This run uses the ASAP7 PDK with modified .lib files. The gates' delay, capacitance and power values were changed, so the results differ from those of the original ASAP7. The other PDK files (.lef, .gds, wire RC) are unchanged.

File: src/rtl/store_mon_pkg.sv
// store_mon_pkg: shared types, constants and lane-merge helpers for mem_store_monitor.
package store_mon_pkg;
  typedef enum logic [1:0] {MEM_SB = 2'd0, MEM_SH = 2'd1, MEM_SW = 2'd2} mem_op_t;
  typedef enum logic [1:0] {IDLE, RUN, CHECK, DONE} mon_state_t;
  localparam logic [4:0] FAIL_IDX_NONE = 5'h1f;
  function automatic logic [31:0] merge_store(input logic [31:0] old, input mem_op_t op,
                                              input logic [1:0] lo, input logic [31:0] data);
    logic [31:0] w;
    w = old;
    case (op)
      MEM_SB: w[8*lo +: 8] = data[7:0];
      MEM_SH: w[16*lo[1] +: 16] = data[15:0];
      default: w = data;
    endcase
    return w;
  endfunction
  function automatic logic misaligned(input mem_op_t op, input logic [1:0] lo);
    return (op == MEM_SB) ? 1'b0 : (op == MEM_SH) ? lo[0] : |lo;
  endfunction
  function automatic logic [31:0] sat_inc(input logic [31:0] v);
    return &v ? v : v + 32'd1;
  endfunction
endpackage

File: src/rtl/store_mon_shadow.sv
// store_mon_shadow: byte-lane-accurate shadow copy of one watched word address.
module store_mon_shadow
  import store_mon_pkg::*;
(
  input  logic        clk,
  input  logic        reset,
  input  logic        wr_en,
  input  mem_op_t     op,
  input  logic [31:0] addr,
  input  logic [31:0] data,
  input  logic [29:0] watch_word,
  output logic [31:0] shadow
);
  logic [31:0] shadow_q, shadow_d;
  always_comb shadow_d = (wr_en && addr[31:2] == watch_word) ? merge_store(shadow_q, op, addr[1:0], data) : shadow_q;
  always_ff @(posedge clk) begin
    if (reset) shadow_q <= '0;
    else shadow_q <= shadow_d;
  end
  assign shadow = shadow_q;
endmodule

File: src/rtl/mem_store_monitor.sv
// mem_store_monitor: pass/fail monitor on the data-store bus with per-address shadow compare.
// Optional store history ring buffer enabled by defining MEM_STORE_MONITOR_HIST_EN.
module mem_store_monitor
  import store_mon_pkg::*;
#(
  parameter int          NUM_WATCH      = 4,
  parameter logic [31:0] TOHOST_ADDR    = 32'h0000_0200,
  parameter int          TIMEOUT_CYCLES = 1000,
  parameter int          HIST_DEPTH     = 8
) (
  input  logic                            clk,
  input  logic                            reset,
  input  logic                            start,
  input  logic                            mem_wr_en,
  input  mem_op_t                         mem_op,
  input  logic [31:0]                     mem_addr,
  input  logic [31:0]                     mem_data_in,
  input  logic [NUM_WATCH-1:0]            watch_en,
  input  logic [NUM_WATCH-1:0][31:0]      watch_addr,
  input  logic [NUM_WATCH-1:0][31:0]      watch_exp,
`ifdef MEM_STORE_MONITOR_HIST_EN
  input  logic [$clog2(HIST_DEPTH)-1:0]   hist_rd_idx,
  output logic [31:0]                     hist_rd_addr,
  output logic [31:0]                     hist_rd_data,
  output logic [HIST_DEPTH-1:0]           hist_valid,
`endif
  output logic                            busy,
  output logic                            done,
  output logic                            pass,
  output logic                            fail,
  output logic                            timed_out,
  output logic [31:0]                     tohost_val,
  output logic [$clog2(NUM_WATCH):0]      fail_idx,
  output logic [31:0]                     cycle_count,
  output logic [31:0]                     store_count
);
  localparam int FW = $clog2(NUM_WATCH) + 1;
  localparam logic [FW-1:0] NONE = FAIL_IDX_NONE[FW-1:0];
  localparam logic [FW-1:0] LAST = FW'(NUM_WATCH - 1);
  localparam logic [31:0] TO_LAST = 32'(TIMEOUT_CYCLES - 1);
  mon_state_t state_q, state_d;
  logic [FW-1:0] idx_q, idx_d, fail_idx_q, fail_idx_d;
  logic [31:0] cycle_q, cycle_d, stores_q, stores_d, tohost_q, tohost_d;
  logic timed_out_q, timed_out_d, misalign_q, misalign_d, done_q, done_d, pass_q, pass_d;
  logic run, run_store, mis_store, tohost_st, timeout_hit, cur_mis;
  logic [NUM_WATCH-1:0] mis_vec, unused_lo;
  logic [NUM_WATCH-1:0][31:0] shadow;
  assign run = state_q == RUN;
  assign run_store = run && mem_wr_en;
  assign mis_store = misaligned(mem_op, mem_addr[1:0]);
  assign tohost_st = run_store && mem_addr[31:2] == TOHOST_ADDR[31:2];
  assign timeout_hit = TIMEOUT_CYCLES != 0 && cycle_q == TO_LAST;
  for (genvar i = 0; i < NUM_WATCH; i++) begin : g_w
    store_mon_shadow u_shadow (
      .clk        (clk),
      .reset      (reset),
      .wr_en      (run_store && !mis_store),
      .op         (mem_op),
      .addr       (mem_addr),
      .data       (mem_data_in),
      .watch_word (watch_addr[i][31:2]),
      .shadow     (shadow[i])
    );
    assign mis_vec[i] = watch_en[i] && shadow[i] != watch_exp[i];
    assign unused_lo[i] = ^watch_addr[i][1:0];
  end
  always_comb begin
    cur_mis = 1'b0;
    for (int k = 0; k < NUM_WATCH; k++) if (idx_q == FW'(k)) cur_mis = mis_vec[k];
  end
  always_comb begin
    state_d = state_q;
    idx_d = idx_q;
    fail_idx_d = fail_idx_q;
    cycle_d = cycle_q;
    stores_d = stores_q;
    tohost_d = tohost_q;
    timed_out_d = timed_out_q;
    misalign_d = misalign_q;
    done_d = done_q;
    pass_d = pass_q;
    case (state_q)
      IDLE: state_d = start ? RUN : IDLE;
      RUN: begin
        cycle_d = sat_inc(cycle_q);
        stores_d = mem_wr_en ? sat_inc(stores_q) : stores_q;
        misalign_d = misalign_q || (mem_wr_en && mis_store);
        // a tohost store on the timeout cycle takes precedence
        tohost_d = tohost_st ? merge_store('0, mem_op, mem_addr[1:0], mem_data_in) : tohost_q;
        timed_out_d = !tohost_st && timeout_hit;
        state_d = (tohost_st || timeout_hit) ? CHECK : RUN;
      end
      CHECK: begin
        fail_idx_d = (cur_mis && fail_idx_q == NONE) ? idx_q : fail_idx_q;
        idx_d = idx_q + 1'b1;
        state_d = idx_q == LAST ? DONE : CHECK;
      end
      default: begin
        done_d = 1'b1;
        pass_d = tohost_q == 32'd1 && fail_idx_q == NONE && !misalign_q && !timed_out_q;
      end
    endcase
  end
  always_ff @(posedge clk) begin
    if (reset) begin
      state_q <= IDLE;
      idx_q <= '0;
      fail_idx_q <= NONE;
      cycle_q <= '0;
      stores_q <= '0;
      tohost_q <= '0;
      timed_out_q <= 1'b0;
      misalign_q <= 1'b0;
      done_q <= 1'b0;
      pass_q <= 1'b0;
    end else begin
      state_q <= state_d;
      idx_q <= idx_d;
      fail_idx_q <= fail_idx_d;
      cycle_q <= cycle_d;
      stores_q <= stores_d;
      tohost_q <= tohost_d;
      timed_out_q <= timed_out_d;
      misalign_q <= misalign_d;
      done_q <= done_d;
      pass_q <= pass_d;
    end
  end
  assign busy = state_q == RUN || state_q == CHECK;
  assign done = done_q;
  assign pass = pass_q;
  assign fail = done_q && !pass_q;
  assign timed_out = timed_out_q;
  assign tohost_val = tohost_q;
  assign fail_idx = fail_idx_q;
  assign cycle_count = cycle_q;
  assign store_count = stores_q;
`ifdef MEM_STORE_MONITOR_HIST_EN
  localparam int HW = $clog2(HIST_DEPTH);
  localparam logic [HW:0] HFULL = HIST_DEPTH[HW:0];
  logic [HIST_DEPTH-1:0][65:0] hist_q;
  logic [HW-1:0] wp_q, rd_slot;
  logic [HW:0] hcnt_q;
  always_ff @(posedge clk) begin
    if (reset) begin
      hist_q <= '0;
      wp_q <= '0;
      hcnt_q <= '0;
    end else if (run_store) begin
      hist_q[wp_q] <= {mem_addr, mem_data_in, mem_op};
      wp_q <= wp_q + 1'b1;
      hcnt_q <= hcnt_q == HFULL ? hcnt_q : hcnt_q + 1'b1;
    end
  end
  // index 0 is the newest entry, one behind the write pointer
  assign rd_slot = wp_q - 1'b1 - hist_rd_idx;
  assign hist_rd_addr = hist_q[rd_slot][65:34];
  assign hist_rd_data = hist_q[rd_slot][33:2];
  for (genvar h = 0; h < HIST_DEPTH; h++) begin : g_hv
    assign hist_valid[h] = hcnt_q > h;
  end
`else
`endif
endmodule

File: config.mk
export PLATFORM = asap7
export DESIGN_NAME = mem_store_monitor
export DESIGN_NICKNAME = d
export VERILOG_FILES = /design/src/rtl/store_mon_pkg.sv /design/src/rtl/store_mon_shadow.sv /design/src/rtl/mem_store_monitor.sv
export SDC_FILE = /design/constraint.sdc
export NUM_CORES = 1
export LEC_CHECK = 0
export ABC_AREA = 1
export BUFFER_PORTS_ARGS = -buffer_cell BUFx3_ASAP7_75t_R
export CAP_MARGIN = 20
export CELL_PAD_IN_SITES_DETAIL_PLACEMENT = 0
export CELL_PAD_IN_SITES_GLOBAL_PLACEMENT = 2
export CORE_MARGIN = 1
export CORE_UTILIZATION = 39
export CORNER = TC
export DETAILED_ROUTE_END_ITERATION = 6
export GPL_ROUTABILITY_DRIVEN = 0
export GPL_TIMING_DRIVEN = 0
export PLACE_DENSITY_LB_ADDON = 0.1
export SLEW_MARGIN = 15
export SYNTH_ARGS = -nofsm -noshare
export SYNTH_HDL_FRONTEND = slang
export SYNTH_HIERARCHICAL = 1
export SYNTH_MINIMUM_KEEP_SIZE = 0
export SYNTH_SLANG_ARGS = --single-unit
export TC_NLDM_LIB_FILES = /design/modified/asap7sc7p5t_AO_RVT_TT_nldm_211120.lib /design/modified/asap7sc7p5t_INVBUF_RVT_TT_nldm_220122.lib /design/modified/asap7sc7p5t_OA_RVT_TT_nldm_211120.lib /design/modified/asap7sc7p5t_SIMPLE_RVT_TT_nldm_211120.lib /design/modified/asap7sc7p5t_SEQ_RVT_TT_nldm_220123.lib
File: constraint.sdc
# times in ps, capacitances in fF
create_clock -name clk -period 510 [get_ports clk]
set_clock_uncertainty 15 [all_clocks]
set_input_delay 51 -clock clk [delete_from_list [all_inputs] [get_ports clk]]
set_output_delay 51 -clock clk [all_outputs]
set_load 5 [all_outputs]
File: asap7_excerpts/config.mk
# Excerpt of asap7/config.mk
# The design's config.mk overrides what is set with ?=.
export DONT_USE_CELLS          = *x1p*_ASAP7* *xp*_ASAP7*
export DONT_USE_CELLS          += SDF* ICG*
export IO_PLACER_H             ?= M4
export IO_PLACER_V             ?= M5
export PLACE_DENSITY ?= 0.60
export MIN_ROUTING_LAYER       ?= M2
export MIN_CLK_ROUTING_LAYER   ?= M4
export MAX_ROUTING_LAYER       ?= M7
File: asap7_excerpts/tech.lef
# Excerpt of asap7/lef/asap7_tech_1x_201209.lef
LAYER M2
  TYPE ROUTING ;
  DIRECTION HORIZONTAL ;
  WIDTH 0.018 ;
  PITCH 0.045 0.036 ;
END M2
LAYER M3
  TYPE ROUTING ;
  DIRECTION VERTICAL ;
  PITCH 0.036 ;
  WIDTH 0.018 ;
END M3
LAYER M4
  TYPE ROUTING ;
  DIRECTION HORIZONTAL ;
  PITCH 0.048 ;
  WIDTH 0.024 ;
END M4
LAYER M5
  TYPE ROUTING ;
  DIRECTION VERTICAL ;
  PITCH 0.048 ;
  WIDTH 0.024 ;
END M5
LAYER M6
  TYPE ROUTING ;
  DIRECTION HORIZONTAL ;
  PITCH 0.064 ;
  WIDTH 0.032 ;
END M6
LAYER M7
  TYPE ROUTING ;
  DIRECTION VERTICAL ;
  PITCH 0.064 ;
  WIDTH 0.032 ;
  TYPE ROUTING ;
  DIRECTION VERTICAL ;
END M7
# Excerpt of asap7/lef/asap7sc7p5t_28_R_1x_220121a.lef
SITE asap7sc7p5t
  CLASS CORE ;
  SIZE 0.054 BY 0.270 ;
END asap7sc7p5t
File: asap7_excerpts/setRC.tcl
# Excerpt of asap7/setRC.tcl
# kohm/um and fF/um, for estimates until the routed wires are extracted.
set_layer_rc -layer M2 -resistance 4.62311E-02 -capacitance 1.84542E-01
set_layer_rc -layer M3 -resistance 3.63251E-02 -capacitance 1.53955E-01
set_layer_rc -layer M4 -resistance 2.03083E-02 -capacitance 1.89434E-01
set_layer_rc -layer M5 -resistance 1.93005E-02 -capacitance 1.71593E-01
set_layer_rc -layer M6 -resistance 1.18619E-02 -capacitance 1.76146E-01
set_layer_rc -layer M7 -resistance 1.25311E-02 -capacitance 1.47030E-01
set_wire_rc -signal -resistance 3.23151E-02 -capacitance 1.73323E-01
set_wire_rc -clock -resistance 5.13971E-02 -capacitance 1.44549E-01
File: asap7_excerpts/modified/cells.lib
/* Modified .lib (not the original ASAP7 values) */
/* Excerpt of the modified library that the flow read. It holds, for a selection of cell families,
   the type with the most instances after synthesis of the first run. Some cells of the worst setup
   path after layout of the first run are included. Some of that path's arcs have their delay table,
   with only the index points near the path's slews and loads. The other tables are samples, cut to
   their first index points. All files have the units and conditions of the first. Everything else
   is left out. */
/* /design/modified/asap7sc7p5t_AO_RVT_TT_nldm_211120.lib (modified) */
library (asap7sc7p5t_AO_RVT_TT_nldm_211120) {
  delay_model : table_lookup;
  capacitive_load_unit (1,ff);
  leakage_power_unit : "1pW";
  time_unit : "1ps";
  voltage_unit : "1V";
  input_threshold_pct_fall : 50;
  input_threshold_pct_rise : 50;
  nom_voltage : 0.7;
  output_threshold_pct_fall : 50;
  output_threshold_pct_rise : 50;
  slew_lower_threshold_pct_fall : 10;
  slew_lower_threshold_pct_rise : 10;
  slew_upper_threshold_pct_fall : 90;
  slew_upper_threshold_pct_rise : 90;
  lu_table_template (delay_template_7x7_x1) {
    variable_1 : input_net_transition;
    variable_2 : total_output_net_capacitance;
  }
  power_lut_template (power_template_7x7_x1) {
    variable_1 : input_transition_time;
    variable_2 : total_output_net_capacitance;
  }
  cell (AO21x1_ASAP7_75t_R) {
    area : 0.08748;
    leakage_power () {
      value : 93.4264;
    }
    pin (Y) {
      direction : output;
      function : "(A1 * A2) + (B)";
      internal_power () {
        related_pin : "B";
        when : "(!A1 * !A2)";
        rise_power (power_template_7x7_x1) {
          index_1 ("5, 10");
          index_2 ("0.72, 1.44");
          values ( \
            "0.0879326, 0.0914596", \
            "0.0843134, 0.0876412" \
          );
        }
      }
    }
    pin (A1) {
      direction : input;
      capacitance : 0.594947;
    }
    pin (A2) {
      direction : input;
      capacitance : 0.609921;
    }
    pin (B) {
      direction : input;
      capacitance : 0.610689;
    }
  }
  cell (AOI21x1_ASAP7_75t_R) {
    area : 0.11664;
    pin (Y) {
      direction : output;
      function : "(!A1 * !B) + (!A2 * !B)";
      timing () {
        related_pin : "A2";
        timing_sense : negative_unate;
        timing_type : combinational;
        cell_rise (delay_template_7x7_x1) {
          index_1 ("10, 20, 40");
          index_2 ("0.72, 1.44");
          values ( \
            "10.9272, 13.6194", \
            "13.2693, 16.1395", \
            "16.6158, 20.0747" \
          );
        }
      }
    }
    pin (A1) {
      direction : input;
      capacitance : 1.1904;
    }
    pin (A2) {
      direction : input;
      capacitance : 1.03072;
    }
    pin (B) {
      direction : input;
      capacitance : 1.21378;
    }
  }
}
/* /design/modified/asap7sc7p5t_INVBUF_RVT_TT_nldm_220122.lib (modified) */
library (asap7sc7p5t_INVBUF_RVT_TT_nldm_211120) {
  lu_table_template (delay_template_7x7_x1) {
    variable_1 : input_net_transition;
    variable_2 : total_output_net_capacitance;
  }
  cell (BUFx2_ASAP7_75t_R) {
    area : 0.0729;
    leakage_power () {
      value : 84.5841;
    }
    pin (Y) {
      direction : output;
      function : "A";
    }
    pin (A) {
      direction : input;
      capacitance : 0.550307;
    }
  }
  cell (BUFx3_ASAP7_75t_R) {
    area : 0.08748;
    pin (Y) {
      direction : output;
      function : "A";
      timing () {
        related_pin : "A";
        timing_sense : positive_unate;
        timing_type : combinational;
        cell_rise (delay_template_7x7_x1) {
          index_1 ("40, 80, 160");
          index_2 ("5.76, 11.52, 23.04");
          values ( \
            "31.0363, 38.6189, 53.3556", \
            "37.9758, 45.5642, 60.3283", \
            "47.3896, 54.9952, 69.7086" \
          );
        }
      }
    }
    pin (A) {
      direction : input;
      capacitance : 0.648478;
    }
  }
  cell (INVx1_ASAP7_75t_R) {
    area : 0.04374;
    leakage_power () {
      value : 18.9288;
    }
    pin (Y) {
      direction : output;
      function : "!A";
      timing () {
        related_pin : "A";
        timing_sense : negative_unate;
        timing_type : combinational;
        cell_fall (delay_template_7x7_x1) {
          index_1 ("20, 40, 80");
          index_2 ("1.44, 2.88");
          values ( \
            "11.3682, 15.6414", \
            "15.1492, 20.8957", \
            "20.1602, 28.2171" \
          );
        }
      }
    }
    pin (A) {
      direction : input;
      capacitance : 0.750113;
    }
  }
}
/* /design/modified/asap7sc7p5t_OA_RVT_TT_nldm_211120.lib (modified) */
library (asap7sc7p5t_OA_RVT_TT_nldm_211120) {
  lu_table_template (delay_template_7x7_x1) {
    variable_1 : input_net_transition;
    variable_2 : total_output_net_capacitance;
  }
  cell (OAI21x1_ASAP7_75t_R) {
    area : 0.11664;
    leakage_power () {
      value : 105.064;
    }
    pin (Y) {
      direction : output;
      function : "(!A1 * !A2) + (!B)";
      timing () {
        related_pin : "A1";
        timing_sense : negative_unate;
        timing_type : combinational;
        cell_rise (delay_template_7x7_x1) {
          index_1 ("5, 10, 20");
          index_2 ("0.72, 1.44");
          values ( \
            "15.2908, 19.5085", \
            "17.5359, 21.796", \
            "22.1929, 26.674" \
          );
        }
      }
    }
    pin (A1) {
      direction : input;
      capacitance : 1.19027;
    }
    pin (A2) {
      direction : input;
      capacitance : 1.01917;
    }
    pin (B) {
      direction : input;
      capacitance : 1.33824;
    }
  }
}
/* /design/modified/asap7sc7p5t_SIMPLE_RVT_TT_nldm_211120.lib (modified) */
library (asap7sc7p5t_SIMPLE_RVT_TT_nldm_211120) {
  lu_table_template (delay_template_7x7_x1) {
    variable_1 : input_net_transition;
    variable_2 : total_output_net_capacitance;
  }
  power_lut_template (power_template_7x7_x1) {
    variable_1 : input_transition_time;
    variable_2 : total_output_net_capacitance;
  }
  cell (AND2x2_ASAP7_75t_R) {
    area : 0.08748;
    leakage_power () {
      value : 110.842;
    }
    pin (Y) {
      direction : output;
      function : "(A * B)";
    }
    pin (A) {
      direction : input;
      capacitance : 0.45916;
    }
    pin (B) {
      direction : input;
      capacitance : 0.500006;
    }
  }
  cell (AND4x1_ASAP7_75t_R) {
    area : 0.10206;
    pin (Y) {
      direction : output;
      function : "(A * B * C * D)";
      timing () {
        related_pin : "D";
        timing_sense : positive_unate;
        timing_type : combinational;
        cell_fall (delay_template_7x7_x1) {
          index_1 ("40, 80, 160");
          index_2 ("1.44, 2.88");
          values ( \
            "26.8567, 31.3327", \
            "34.1222, 38.6673", \
            "44.0256, 48.8049" \
          );
        }
      }
    }
    pin (A) {
      direction : input;
      capacitance : 0.564889;
    }
    pin (B) {
      direction : input;
      capacitance : 0.524895;
    }
    pin (C) {
      direction : input;
      capacitance : 0.521839;
    }
    pin (D) {
      direction : input;
      capacitance : 0.53939;
    }
  }
  cell (NAND2x1_ASAP7_75t_R) {
    area : 0.08748;
    leakage_power () {
      value : 70.2513;
    }
    pin (Y) {
      direction : output;
      function : "(!A) + (!B)";
      timing () {
        related_pin : "B";
        timing_sense : negative_unate;
        timing_type : combinational;
        cell_rise (delay_template_7x7_x1) {
          index_1 ("20, 40, 80, 160");
          index_2 ("2.88, 5.76, 11.52");
          values ( \
            "17.8947, 26.9788, 45.0986", \
            "23.6101, 33.0348, 51.0354", \
            "32.1419, 44.1472, 62.7172", \
            "44.2577, 60.9243, 85.5167" \
          );
        }
      }
      internal_power () {
        related_pin : "B";
        rise_power (power_template_7x7_x1) {
          index_1 ("5, 10");
          index_2 ("0.72, 1.44, 2.88");
          values ( \
            "0.296659, 0.30846, 0.318018", \
            "0.284989, 0.294234, 0.304929" \
          );
        }
      }
    }
    pin (A) {
      direction : input;
      capacitance : 1.01989;
    }
    pin (B) {
      direction : input;
      capacitance : 1.02004;
    }
  }
  cell (NOR2x1_ASAP7_75t_R) {
    area : 0.08748;
    leakage_power () {
      value : 45.9552;
    }
    pin (Y) {
      direction : output;
      function : "(!A * !B)";
    }
    pin (A) {
      direction : input;
      capacitance : 0.981333;
    }
    pin (B) {
      direction : input;
      capacitance : 0.996836;
    }
  }
  cell (NOR2x2_ASAP7_75t_R) {
    area : 0.1458;
    pin (Y) {
      direction : output;
      function : "(!A * !B)";
      timing () {
        related_pin : "A";
        timing_sense : negative_unate;
        timing_type : combinational;
        cell_fall (delay_template_7x7_x1) {
          index_1 ("20, 40");
          index_2 ("5.76, 11.52, 23.04");
          values ( \
            "26.7944, 38.7027, 62.2363", \
            "35.2722, 47.6173, 71.6284" \
          );
        }
      }
    }
    pin (A) {
      direction : input;
      capacitance : 1.89217;
    }
    pin (B) {
      direction : input;
      capacitance : 2.00981;
    }
  }
  cell (OR3x1_ASAP7_75t_R) {
    area : 0.08748;
    leakage_power () {
      value : 74.0899;
    }
    pin (Y) {
      direction : output;
      function : "(A) + (B) + (C)";
      timing () {
        related_pin : "A";
        timing_sense : positive_unate;
        timing_type : combinational;
        cell_rise (delay_template_7x7_x1) {
          index_1 ("5, 10, 20");
          index_2 ("0.72, 1.44, 2.88");
          values ( \
            "17.8283, 21.9291, 29.7221", \
            "20.0737, 24.1668, 31.9721", \
            "23.9262, 28.0292, 35.8431" \
          );
        }
      }
    }
    pin (A) {
      direction : input;
      capacitance : 0.550103;
    }
    pin (B) {
      direction : input;
      capacitance : 0.514348;
    }
    pin (C) {
      direction : input;
      capacitance : 0.514614;
    }
  }
  cell (XNOR2x2_ASAP7_75t_R) {
    area : 0.16038;
    leakage_power () {
      value : 113.538;
    }
    pin (Y) {
      direction : output;
      function : "(A * B) + (!A * !B)";
      timing () {
        related_pin : "A";
        timing_sense : positive_unate;
        timing_type : combinational;
        when : "B";
        cell_rise (delay_template_7x7_x1) {
          index_1 ("5, 10, 20");
          index_2 ("1.44, 2.88");
          values ( \
            "17.205, 20.1086", \
            "18.1121, 21.0153", \
            "19.8784, 22.772" \
          );
        }
      }
    }
    pin (A) {
      direction : input;
      capacitance : 0.914296;
    }
    pin (B) {
      direction : input;
      capacitance : 0.883927;
    }
  }
}
/* /design/modified/asap7sc7p5t_SEQ_RVT_TT_nldm_220123.lib (modified) */
library (asap7sc7p5t_SEQ_RVT_TT_nldm_220123) {
  lu_table_template (delay_template_7x7) {
    variable_1 : input_net_transition;
    variable_2 : total_output_net_capacitance;
  }
  power_lut_template (passive_power_template_7x1) {
    variable_1 : input_transition_time;
  }
  cell (DFFHQNx1_ASAP7_75t_R) {
    area : 0.2916;
    leakage_power () {
      value : 89.5974;
    }
    pin (QN) {
      direction : output;
      function : "IQN";
      timing () {
        related_pin : "CLK";
        timing_sense : non_unate;
        timing_type : rising_edge;
        cell_rise (delay_template_7x7) {
          index_1 ("5, 10, 20");
          index_2 ("2.88, 5.76");
          values ( \
            "60.2918, 73.7325", \
            "62.0421, 75.4809", \
            "65.3335, 78.7734" \
          );
        }
      }
    }
    pin (CLK) {
      direction : input;
      capacitance : 0.488978;
      internal_power () {
        when : "(!D * !QN)";
        fall_power (passive_power_template_7x1) {
          index_1 ("5, 10");
          values ( \
            "0.52793, 0.524773" \
          );
        }
      }
    }
    pin (D) {
      direction : input;
      capacitance : 0.575587;
    }
    ff (IQN,IQNN) {
      clocked_on : "CLK";
      next_state : "!D";
    }
  }
}
(results with the modified .lib)
=== Yosys cells after proc, flatten, opt, wreduce, memory -nomap -nowiden ===
Index checks and enable logic that the tools add are counted.

* Add/sub/neg operators: 5
* Reductions and logical operators: 38
* Bitwise gates (word level): 4
* Mux-type cells: 23
* Shift operators: 4
* Equal/unequal tests: 18

{| class="wikitable"
|+ Operator list
! cell !! count
|-
| $pmux W32 S2 || 5
|-
| $bwmux W32 || 8
|-
| $ne A32 B32 Y1 || 4
|-
| $eq A30 B30 Y1 || 4
|-
| $neg A5 Y34 || 2
|-
| $add A32 B1 Y32 const B || 2
|-
| $and A32 B32 Y32 || 2
|-
| $reduce_and A32 Y1 || 2
|-
| $shift A16 B34 Y32 const A || 1
|-
| $shift A8 B34 Y32 const A || 1
|-
| $shiftx A16 B34 Y32 || 1
|-
| $shiftx A8 B34 Y32 || 1
|-
| $eq A32 B1 Y1 const B || 1
|-
| $eq A32 B10 Y1 const B || 1
|-
| $eq A30 B8 Y1 const B || 1
|-
| $logic_and A1 B1 Y1 || 18
|-
| $mux W1 || 8
|-
| $eq A3 B2 Y1 const B || 2
|-
| $pmux W2 S3 || 1
|-
| $reduce_and A2 Y1 || 3
|-
| $logic_not A1 Y1 || 5
|-
| $eq A2 B1 Y1 const B || 2
|-
| $logic_not A2 Y1 || 2
|-
| $add A3 B1 Y3 const B || 1
|-
| other kinds (11) || 14
|}

* Flip-flop bits (word level): 236
* Output and inout bits: 104
* Word-level logic and storage cells: 106
* Input port bits: 330

=== Depth between registers and ports, before layout ===
Gate-level depths: netlist of the first run.

* Depth after elaboration: 8
* Mapped depth: 14
* Gate-level depth less buffers: 13

=== Hierarchy ===
Netlist of the first run, hierarchy kept.

{| class="wikitable"
|+ By module, submodules not included
! module !! area an instance (sq um) !! sequential area each (sq um) !! instances !! cells an instance
|-
| store_mon_shadow (g_w[0].u_shadow ...) || 55.521 || 9.331 || 3 || 534
|-
| mem_store_monitor || 131.074 || 31.493 || 1 || 1112
|-
| store_mon_shadow (g_w[3].u_shadow) || 57.824 || 9.331 || 1 || 565
|}

=== Worst setup path after synthesis of the first run ===
Ideal clock, no wire load.

* Kind: register to register
* Start point: register state_q[0]
* End point: register g_w[0].u_shadow.shadow_q[0]
* Path buffers: 1
* Period minus slack after synthesis: 347.7 ps
* Path slack: 162.3 ps
* Stages on the path, launching flop included: 13
* Library setup time: 21.8 ps
* Data arrival time: 310.9 ps
* Required time: 473.2 ps
* Cells stage by stage: DFFHQNx1 INVx1 NAND2x1 INVx2 NAND2x2 NOR2x1 AND4x1 NAND3x1 NOR2x2 NAND2x1 BUFx3 NAND2x1 AOI21x1

* Longest elaborated chain between the ends: 4

{| class="wikitable"
|+ RTL lines
! what !! RTL line !! RTL
|-
| start: declaration || mem_store_monitor.sv:41 || <nowiki>mon_state_t state_q, state_d;</nowiki>
|-
| start signal: assignment || mem_store_monitor.sv:117 || <nowiki>state_q <= state_d;</nowiki>
|-
| $eq A2 B1 Y1 || mem_store_monitor.sv:48 || <nowiki>assign run = state_q == RUN;</nowiki>
|-
| $logic_and A1 B1 Y1 || mem_store_monitor.sv:49 || <nowiki>assign run_store = run && mem_wr_en;</nowiki>
|-
| $logic_and A1 B1 Y1 || mem_store_monitor.sv:57 || <nowiki>.wr_en (run_store && !mis_store),</nowiki>
|-
| $logic_and A1 B1 Y1 || store_mon_shadow.sv:15 || <nowiki>always_comb shadow_d = (wr_en && addr[31:2] == watch_word) ? merge_store(shadow_q, op, addr[1:0], data) : shad ...</nowiki>
|-
| end signal: assignment || store_mon_shadow.sv:18 || <nowiki>else shadow_q <= shadow_d;</nowiki>
|-
| end: declaration || store_mon_shadow.sv:14 || <nowiki>logic [31:0] shadow_q, shadow_d;</nowiki>
|}

No other way between the ends.
A chain may end at the register's enable or synchronous reset.

=== Final worst setup path of the first run ===
* Start point: register state_q[0]
* End point: register g_w[0].u_shadow.shadow_q[29]

Same word-level chain as after synthesis.

=== The excerpt's cells in the synthesized netlist of the first run ===
{| class="wikitable"
|+ Cells by type
! library cell !! count !! total area (sq um)
|-
| NAND2x1 || 826 || 72.258
|-
| INVx1 || 561 || 24.538
|-
| AO21x1 || 357 || 31.230
|-
| DFFHQNx1 || 236 || 68.818
|-
| AOI21x1 || 219 || 25.544
|-
| XNOR2x2 || 164 || 26.302
|-
| NOR2x1 || 117 || 10.235
|-
| BUFx2 || 107 || 7.800
|-
| AND2x2 || 82 || 7.173
|-
| BUFx3 || 33 || 2.887
|-
| AND4x1 || 32 || 3.266
|-
| OR3x1 || 31 || 2.712
|-
| OAI21x1 || 14 || 1.633
|-
| NOR2x2 || 9 || 1.312
|-
| types not in the excerpt (24) || 491 || 69.751
|-
| all cells || 3279 || 355.460
|}

=== Slew, load and delay along the final worst setup path of the first run ===
Loads are pin plus wire capacitance. Wire resistance can move a delay away from a plain table lookup.

* Kind: register to register
* Clock arrival at the launching flip-flop: 86.2 ps

{| class="wikitable"
|+ Arcs
! library cell !! timing arc !! edge in and out !! wire delay to the input (ps) !! input transition (ps) !! fanout !! load (fF) !! arc delay (ps)
|-
| DFFHQNx1 || CLK->QN || rise->rise || 0.0 || 15.8 || 3 || 3.14 || 65.0
|-
| INVx1 || A->Y || rise->fall || 0.3 || 40.3 || 3 || 2.79 || 20.5
|-
| NAND2x1 || B->Y || fall->rise || 0.1 || 23.7 || 5 || 6.06 || 28.8
|-
| INVx2 || A->Y || rise->fall || 0.4 || 52.5 || 6 || 8.56 || 26.9
|-
| NAND2x2 || B->Y || fall->rise || 0.7 || 36.1 || 4 || 6.34 || 22.8
|-
| NOR2x1 || A->Y || rise->fall || 2.5 || 31.0 || 4 || 7.35 || 48.2
|-
| AND4x1 || D->Y || fall->fall || 4.1 || 77.4 || 1 || 1.55 || 33.9
|-
| NAND3x1 || A->Y || fall->rise || 0.2 || 13.8 || 1 || 2.83 || 16.7
|-
| NOR2x2 || A->Y || rise->fall || 0.8 || 30.0 || 6 || 8.48 || 34.8
|-
| NAND2x1 || B->Y || fall->rise || 3.8 || 51.3 || 5 || 5.39 || 34.4
|-
| BUFx3 || A->Y || rise->rise || 0.2 || 46.8 || 10 || 12.56 || 40.0
|-
| NAND2x1 || B->Y || rise->fall || 3.0 || 42.7 || 1 || 1.13 || 12.2
|-
| AOI21x1 || A2->Y || fall->rise || 0.1 || 14.1 || 1 || 0.74 || 12.0
|}

* Data arrival time: 498.6 ps
* Required time: 562.7 ps
* Path slack: 64.1 ps

(results with the modified .lib)
==> impl_metrics.csv, run 1 <==
group,metric,value,unit
floorplan,dieHeight,32.2,um
drt,m4_length,1070,um
finish,drive_gt1_frac,0.254,
synthesis,synthCells,3279,
synthesis,postSynthAreaPerCell,0.108,um2
floorplan,core-area,903,um2
finish,fin_nets,4072,
cts,h-tree-depth,1,
grt,grt_pass1_wl,16400,um
synthesis,ys_seq_elements,236,
grt,grt_use_total,0.130,
finish,layout_commonest_cell,"NAND2x1",
synthesis,yosys.area.top_type_share,0.203,
sta,slew-limit-headroom,0.633,
power,p_leak,219,nW
sta,finalSetupViolations,0,
synthesis,synth_largest_area_cell,"NAND2x1",
cts,cts_resized,0,
critical_path,slowest_delay,65,ps
finish,layout_common_cells,"NAND2x1 (826), INVx1 (561), BUFx3 (457)",
drt,vias,29300,
critical_path,endpoint_kind,"register",
sta,period_share,0.874,
synthesis,yosysUniqueCellTypes,38,
cts,clock_latency,91,ps
hold_path,min_path_cells,3,
critical_path,path_max_fanout,10,
grt,grt_remaining_overflow,0,
critical_path,cpMostUsedCell,"NAND2x1",
sta,slew_violations,0,
flow_run,maxCapViolCount,0,
synthesis,syn_area,355,um2
sta,rsz0062_at_grt,"no",
floorplan,fp.dieW,32.2,um
cts,postCtsHoldBufs,20,
synthesis,yosysSeqAreaShare,0.194,
critical_path,r2r_slack,64,ps
sta,min_period,446,ps
sta,max_freq,2240,MHz
drt,drtPass1Iterations,4,
floorplan,start_util,0.394,
drt,drt-total-wl,11500,um
grt,grt_pass1_vias,27200,
placed_design,place.port_buffers,424,
floorplan,row_count,111,
drt,drt_iter0_drc,487,
sta,worst-slew-pin-transition,117,ps
finish,utilization,0.453,
cts,post-cts-setup-buffers,0,
cts,cts_buffer_depth,3,
hold_path,hp-class,"in2reg",
critical_path,crit_required,563,ps
critical_path,r2r_cells,12,
cts,cts_num_sinks,236,
synthesis,synth_fp_nets,3609,
critical_path,crit_chain,"INVx1, NAND2x1, INVx2, NAND2x2, NOR2x1, AND4x1, NAND3x1, NOR2x2, NAND2x1, BUFx3, NAND2x1, AOI21x1",
sta,holdWs,3.04,ps
synthesis,async_flop_share,0,
floorplan,dieArea,1040,um2
finish,area_delta_synth_final,15.0,%
run_status,status,"complete, no violations",
power,power,1.50,mW
drt,drc,0,
synthesis,yosys-top-cells-area,"NAND2x1 (20%), DFFHQNx1 (19%), NAND3x1 (9.6%), AO21x1 (8.8%), XNOR2x2 (7.4%)",
synthesis,yosysWarnings,36,
drt,drt-m2-wl,4470,um
sta,finalHoldViolCount,0,
power,power_density,3660,nW/um2
synthesis,synthFlopType,"DFFHQNx1",
grt,grt_max_degree,26,
drt,ant_nets,0,
critical_path,worst-setup-path-type,"reg2reg",
cts,cts-buffers-inserted,17,
power,ir_drop,0.00229,V
cts,clkTransAtPathRegs,16,ps
drt,viasPerCell,7.27,
finish,num_antenna_cells,0,
cts,cts_root_buffer,"BUFx8",
critical_path,slowest_stage,"DFFHQNx1",
floorplan,pin_count,434,
placed_design,dp_hpwl,9010,um
sta,tns,0,ps
drt,wl_per_cell,2.86,um
drt,wl_m3,5570,um
cts,cts_tree,"done",
critical_path,cp.arrival,499,ps
critical_path,crit_path_start_kind,"register",
## cells in the mapped netlist (33+ instances only)
cell	instances
INVx1	561
AND2x2	82
AO21x1	357
AND3x1	52
NAND2x1	826
NOR2x1	117
AOI22x1	71
NAND3x1	213
AOI21x1	219
DFFHQNx1	236
XNOR2x2	164
BUFx3	33
BUFx2	107
## report_power, final
group,total [mW],switching (mW),internal (mW)
Combinational,0.454,0.244,0.211
Clock,0.534,0.244,0.291
Sequential,0.508,0.00140,0.507
Total,1.50,0.489,1.01
## worst max-delay path, delay by kind of cell (launching register included)
family,cells,cell delay (ps)
AND/OR/NAND/NOR,8,232
buffers and inverters,3,87
flip-flops,1,65
AO/OA/AOI/OAI,1,12
## registers in the layout (all words and copies together) (netlist names)
| signal | count |
|---|---|
| timed_out | 1 |
| misalign_q | 1 |
| store_count | 32 |
| tohost_val | 32 |
| pass | 1 |
| state_q | 2 |
| cycle_count | 32 |
| idx_q | 3 |
| g_w.u_shadow/shadow | 128 |
| done | 1 |
| fail_idx | 3 |
## per-stage QoR
| stage | instance area [um2] | worst slack (ps) | std cells |
|---|---|---|---|
| after floorplan | 355 | 162 | 3279 |
| after global placement | 401 | 57.0 | 3981 |
| after detailed placement | 401 | 53.8 | 3981 |
| after CTS | 409 | 64.4 | 4031 |
| after global routing | 409 | 46.0 | 4031 |
| final | 409 | 64.1 | 4031 |
## worst paths after layout
path,start,to
worst min-delay path,mem_data_in[6],tohost_val[22]
worst max register to register,state_q[0],g_w[0].u_shadow/shadow[29]
worst min register to register,store_count[13],store_count[13]
worst max-delay path,state_q[0],g_w[0].u_shadow/shadow[29]
## per-layer routing
| metal | GRT usage | part of all wire |
|---|---|---|
| M2 | 0.298 | 0.39 |
| M3 | 0.270 | 0.48 |
| M4 | 0.0316 | 0.093 |
| M5 | 0.0278 | 0.035 |
| M6 | 0 | 0 |
| M7 | 0 | 0 |
## kinds of logic after synthesis
kind of cell              after synthesis  synth area share
AOI/OAI and AO/OA                     725             0.219
xor gates and xnor gates              189            0.0853
buffers and inverters                 732             0.106
DFF                                   236             0.194
and+or+nand+nor                      1397             0.396
## cell type report
type | count | area [um2]
inverter | 583 | 25.9
buffer | 149 | 11.9
clock inverter | 12 | 1.44
sequential | 236 | 68.8
tap | 278 | 8.11
timing repair buffer | 444 | 38.5
clock buffer | 18 | 5.13
multi-input combinational | 2311 | 249
fill | 5048 | 494
(Power assumes the default switching activity.)
==> run 2, diff against run 1 <==
- REMOVE_ABC_BUFFERS: default -> 1
- SKIP_CTS_REPAIR_TIMING: default -> 1
(results with the modified .lib)
==> impl_metrics.csv, run 2 (same netlist as run 1, synthesis figures left out) <==
group,metric,value,unit
finish,final_area,407,um2
finish,num_antenna_cells,0,
critical_path,endpoint_kind,"register",
critical_path,crit_buf_inv,6,
floorplan,dieArea,1040,um2
critical_path,cpMostUsedCell,"NAND2x2",
sta,worst-slew-pin-transition,245,ps
cts,clock_latency,92,ps
hold_path,hp-class,"in2reg",
cts,cts_num_sinks,236,
sta,rsz0062_at_grt,"no",
cts,cts_tree,"done",
drt,wl_m3,5080,um
sta,slew-limit-headroom,0.233,
drt,m4_length,1190,um
floorplan,start_util,0.394,
sta,timing.final.ws_setup,19.7,ps
sta,holdWs,4.15,ps
finish,utilization,0.451,
sta,finalHoldViolCount,0,
floorplan,dieHeight,32.2,um
finish,layout_commonest_cell,"NAND2x1",
grt,grt_pass1_wl,15600,um
grt,grt_use_total,0.121,
placed_design,place.port_buffers,425,
sta,finalSetupViolations,0,
sta,min_period,490,ps
placed_design,dp_hpwl,7940,um
drt,drt-total-wl,10900,um
drt,drt-m2-wl,4310,um
cts,clkTransAtPathRegs,17,ps
power,power,1.48,mW
finish,fin_nets,3964,
cts,cts-buffers-inserted,17,
finish,fin_cells,3921,
power,ir_drop,0.00238,V
cts,h-tree-depth,1,
placed_design,dp.cells,3873,
finish,largest_reg_flops,128,
placed_design,place_ws,-79.7,ps
floorplan,core-area,903,um2
drt,wl_per_cell,2.78,um
grt,grt_remaining_overflow,0,
critical_path,slowest_delay,65,ps
drt,drc,0,
drt,drt_iter0_drc,495,
floorplan,row_count,111,
sta,period_share,0.961,
finish,layout_common_cells,"NAND2x1 (824), INVx1 (558), BUFx3 (424)",
power,p_leak,225,nW
critical_path,cp.arrival,540,ps
power,power_density,3630,nW/um2
cts,cts_buffer_depth,3,
critical_path,slowest_stage,"DFFHQNx1",
grt,grt_pass1_vias,26800,
critical_path,path_max_fanout,15,
placed_design,place_area,399,um2
sta,tns,0,ps
drt,viasPerCell,7.39,
floorplan,fp.dieW,32.2,um
critical_path,crit_path_start_kind,"register",
critical_path,worst-setup-path-type,"reg2reg",
cts,cts_root_buffer,"BUFx8",
grt,grt_max_degree,71,
floorplan,pin_count,434,
finish,drive_gt1_frac,0.233,
finish,area_delta_synth_final,14.6,%
critical_path,cpLargestDelayFamily,"simple AND/OR/NAND/NOR gates",
drt,vias,29000,
run_status,status,"complete, no violations",
sta,max_freq,2040,MHz
drt,ant_nets,0,
sta,slew_violations,0,
critical_path,crit_required,560,ps
flow_run,maxCapViolCount,0,
critical_path,crit_chain,"INVx1, NAND2x2, INVx4, NAND2x2, NOR2x2, AND4x1, NAND3x1, NOR2x2, BUFx12f, BUFx12, NAND2x2, BUFx6f, BUFx10, NAND2x1, AOI21x1",
drt,drtPass1Iterations,4,
[run 2: tightest hold or removal path: cells and delay by family]
family	cells	cell delay (ps)
and+or+nand+nor	2	21
AOI/OAI and AO/OA	2	23
buffers and inverters	1	21
[run 2: cell type report]
| class | instances | area, um2 |
|---|---|---|
| fillers | 4885 | 496 |
| multi-input cells | 2312 | 249 |
| flip-flops and latches | 236 | 68.8 |
| repair buffers | 483 | 49.0 |
| inverters | 583 | 26.0 |
| well taps | 278 | 8.11 |
| clock buffers | 23 | 5.54 |
| clock inverters | 5 | 0.583 |
| repair inverters | 1 | 0.0875 |
[run 2: routing by layer]
metal | share of wire | vias to the layer above | track usage
M7 | 0 | - | 0
M6 | 0 | 0 | 0
M5 | 0.029 | 2 | 0.0224
M4 | 0.11 | 275 | 0.0418
M3 | 0.47 | 1751 | 0.245
M2 | 0.40 | 15800 | 0.280
M1 | - | 11100 | -
[run 2: where the power goes]
| group | internal (mW) | total [mW] | switching, mW | leakage, nW |
|---|---|---|---|---|
| combinational | 0.209 | 0.447 | 0.238 | 200 |
| clock | 0.294 | 0.523 | 0.229 | 5.37 |
| sequential | 0.508 | 0.509 | 0.00143 | 20.1 |
[run 2: path summary, 6_finish.rpt]
path	startpoint	slack, ps	end	cells past startpoint
setup / recovery	state_q[0]	20	g_w[2].u_shadow/shadow[5]	15
hold / removal	mem_data_in[28]	4	g_w[2].u_shadow/shadow[28]	5
setup reg to reg	state_q[0]	20	g_w[2].u_shadow/shadow[5]	15
hold reg to reg	store_count[13]	39	store_count[13]	1
==> run 3, diff against run 2 <==
- PLACE_DENSITY: default -> 0.87
- PLACE_DENSITY_LB_ADDON: 0.1 -> default
(results with the modified .lib)
==> impl_metrics.csv, run 3 (same netlist as run 1, synthesis figures left out) <==
group,metric,value,unit
finish,fin_nets,3961,
floorplan,pin_count,434,
hold_path,worstHoldEndpoint,"g_w[0].u_shadow/shadow[31]",
critical_path,crit_path_start_kind,"register",
floorplan,start_util,0.394,
floorplan,fp.dieW,32.2,um
placed_design,dp_hpwl,7610,um
finish,area_delta_synth_final,14.5,%
drt,drt_iter0_drc,513,
critical_path,endpoint_kind,"register",
run_status,status,"complete, no violations",
cts,cts_root_buffer,"BUFx8",
sta,period_share,0.951,
drt,wl_per_cell,2.64,um
power,p_leak,224,nW
grt,grt_pass1_wl,14900,um
finish,largest_reg_flops,128,
drt,viasPerCell,7.21,
finish,layout_common_cells,"NAND2x1 (824), INVx1 (558), BUFx3 (423)",
placed_design,place_area,399,um2
sta,min_period,485,ps
drt,vias,28300,
critical_path,worst-setup-path-type,"reg2reg",
critical_path,r2r_cells,13,
sta,rsz0062_at_grt,"yes",
drt,drt-total-wl,10400,um
sta,holdWs,2.97,ps
floorplan,core-area,903,um2
cts,clock_latency,86,ps
cts,cts_buffer_depth,3,
sta,slew_violations,0,
finish,drive_gt1_frac,0.232,
hold_path,hp-class,"in2reg",
critical_path,crit_required,557,ps
flow_run,maxCapViolCount,0,
finish,multiInputGateArea,249,um2
cts,cts_tree,"done",
hold_path,min-delay-start,"mem_data_in[31]",
critical_path,path_max_fanout,15,
finish,fill_cells,5062,
floorplan,row_count,111,
critical_path,r2r_slack,25,ps
finish,num_antenna_cells,0,
placed_design,place.port_buffers,425,
power,power,1.50,mW
drt,drtPass1Iterations,4,
hold_path,min_path_cells,5,
sta,slew-limit-headroom,0.192,
grt,grt_pass1_vias,25200,
sta,finalSetupViolations,0,
critical_path,r2r_end,"g_w[0].u_shadow/shadow[29]",
cts,cts_num_sinks,236,
grt,grt_remaining_overflow,0,
critical_path,worstSetupStartpoint,"state_q[0]",
finish,layout_commonest_cell,"NAND2x1",
critical_path,r2r-start,"state_q[0]",
drt,drc,0,
power,ir_drop,0.00225,V
grt,grt_use_total,0.116,
floorplan,dieArea,1040,um2
critical_path,cp.arrival,532,ps
sta,max_freq,2060,MHz
finish,final_area,407,um2
floorplan,dieHeight,32.2,um
cts,h-tree-depth,1,
cts,clkTransAtPathRegs,16,ps
drt,ant_nets,0,
cts,cts-buffers-inserted,17,
sta,finalHoldViolCount,0,
power,power_density,3690,nW/um2
grt,grt_max_degree,80,
sta,worst-slew-pin-transition,259,ps
finish,area.sequential,68.8,um2
==> run 3: changes by cell type in the layout (fill, tap and decap cells not counted), sizes merged <==
cell and delta:
NAND3 -1, NAND2 +1, BUF -2, INV -1
==> run 3: how the worst max path moves through the flow <==
stage / endpoint / slack [ps] / cells after the start
floorplan: g_w[0].u_shadow/shadow[0] / -45 / 11
global placement: g_w[2].u_shadow/shadow[29] / -416 / 9
detailed placement: g_w[2].u_shadow/shadow[17] / -72 / 15
CTS: timed_out / -50 / 11
global route: g_w[0].u_shadow/shadow[21] / -0.1 / 13
finish: g_w[0].u_shadow/shadow[29] / 25 / 13
==> run 3: where the power goes <==
part | internal, mW | switching (mW) | total (mW)
logic | 0.208 | 0.234 | 0.442
clock network | 0.321 | 0.230 | 0.551
registers | 0.508 | 0.00163 | 0.509
==> run 3: worst max-delay path: stages (launching register included) <==
cell and delay, ps:
DFFHQNx1 64, INVx1 21, NAND2x1 32, INVx3 31
NAND2x2 29, NOR2x2 30, AND4x1 24, NAND3x1 17
NOR2x2 57, NAND2x2 40, BUFx6f 31, BUFx10 28
NAND2x1 10, AOI21x1 12
==> run 3: final cells by class <==
class	instances	share of cell area
tap	278	0.0199
sequential	236	0.169
clock inverter	5	0.00147
clock buffer	23	0.0147
timing repair buffer	481	0.119
inverter	583	0.0639
multi-input combinational	2312	0.612
==> run 3: through the flow <==
| step | TNS [ps] | util | std cells | setup WS [ps] |
|---|---|---|---|---|
| final | 0 | 0.451 | 3918 | 25.0 |
| after global routing | -0.118 | 0.451 | 3918 | -0.112 |
| after CTS | -860 | 0.449 | 3897 | -50.0 |
| after detailed placement | -3252 | 0.441 | 3869 | -71.8 |
| after global placement | -62692 | 0.431 | 3833 | -416 |
| after floorplan | -4312 | - | 3130 | -44.9 |
==> run 3: metal layers <==
| metal | global-route usage | up-vias | routed length, um |
|---|---|---|---|
| M3 | 0.226 | 1607 | 4740 |
| M5 | 0.0241 | 2 | 361 |
| M6 | 0 | 0 | 0 |
| M4 | 0.0396 | 250 | 1160 |
| M1 | - | 11100 | - |
| M7 | 0 | - | 0 |
| M2 | 0.276 | 15300 | 4100 |
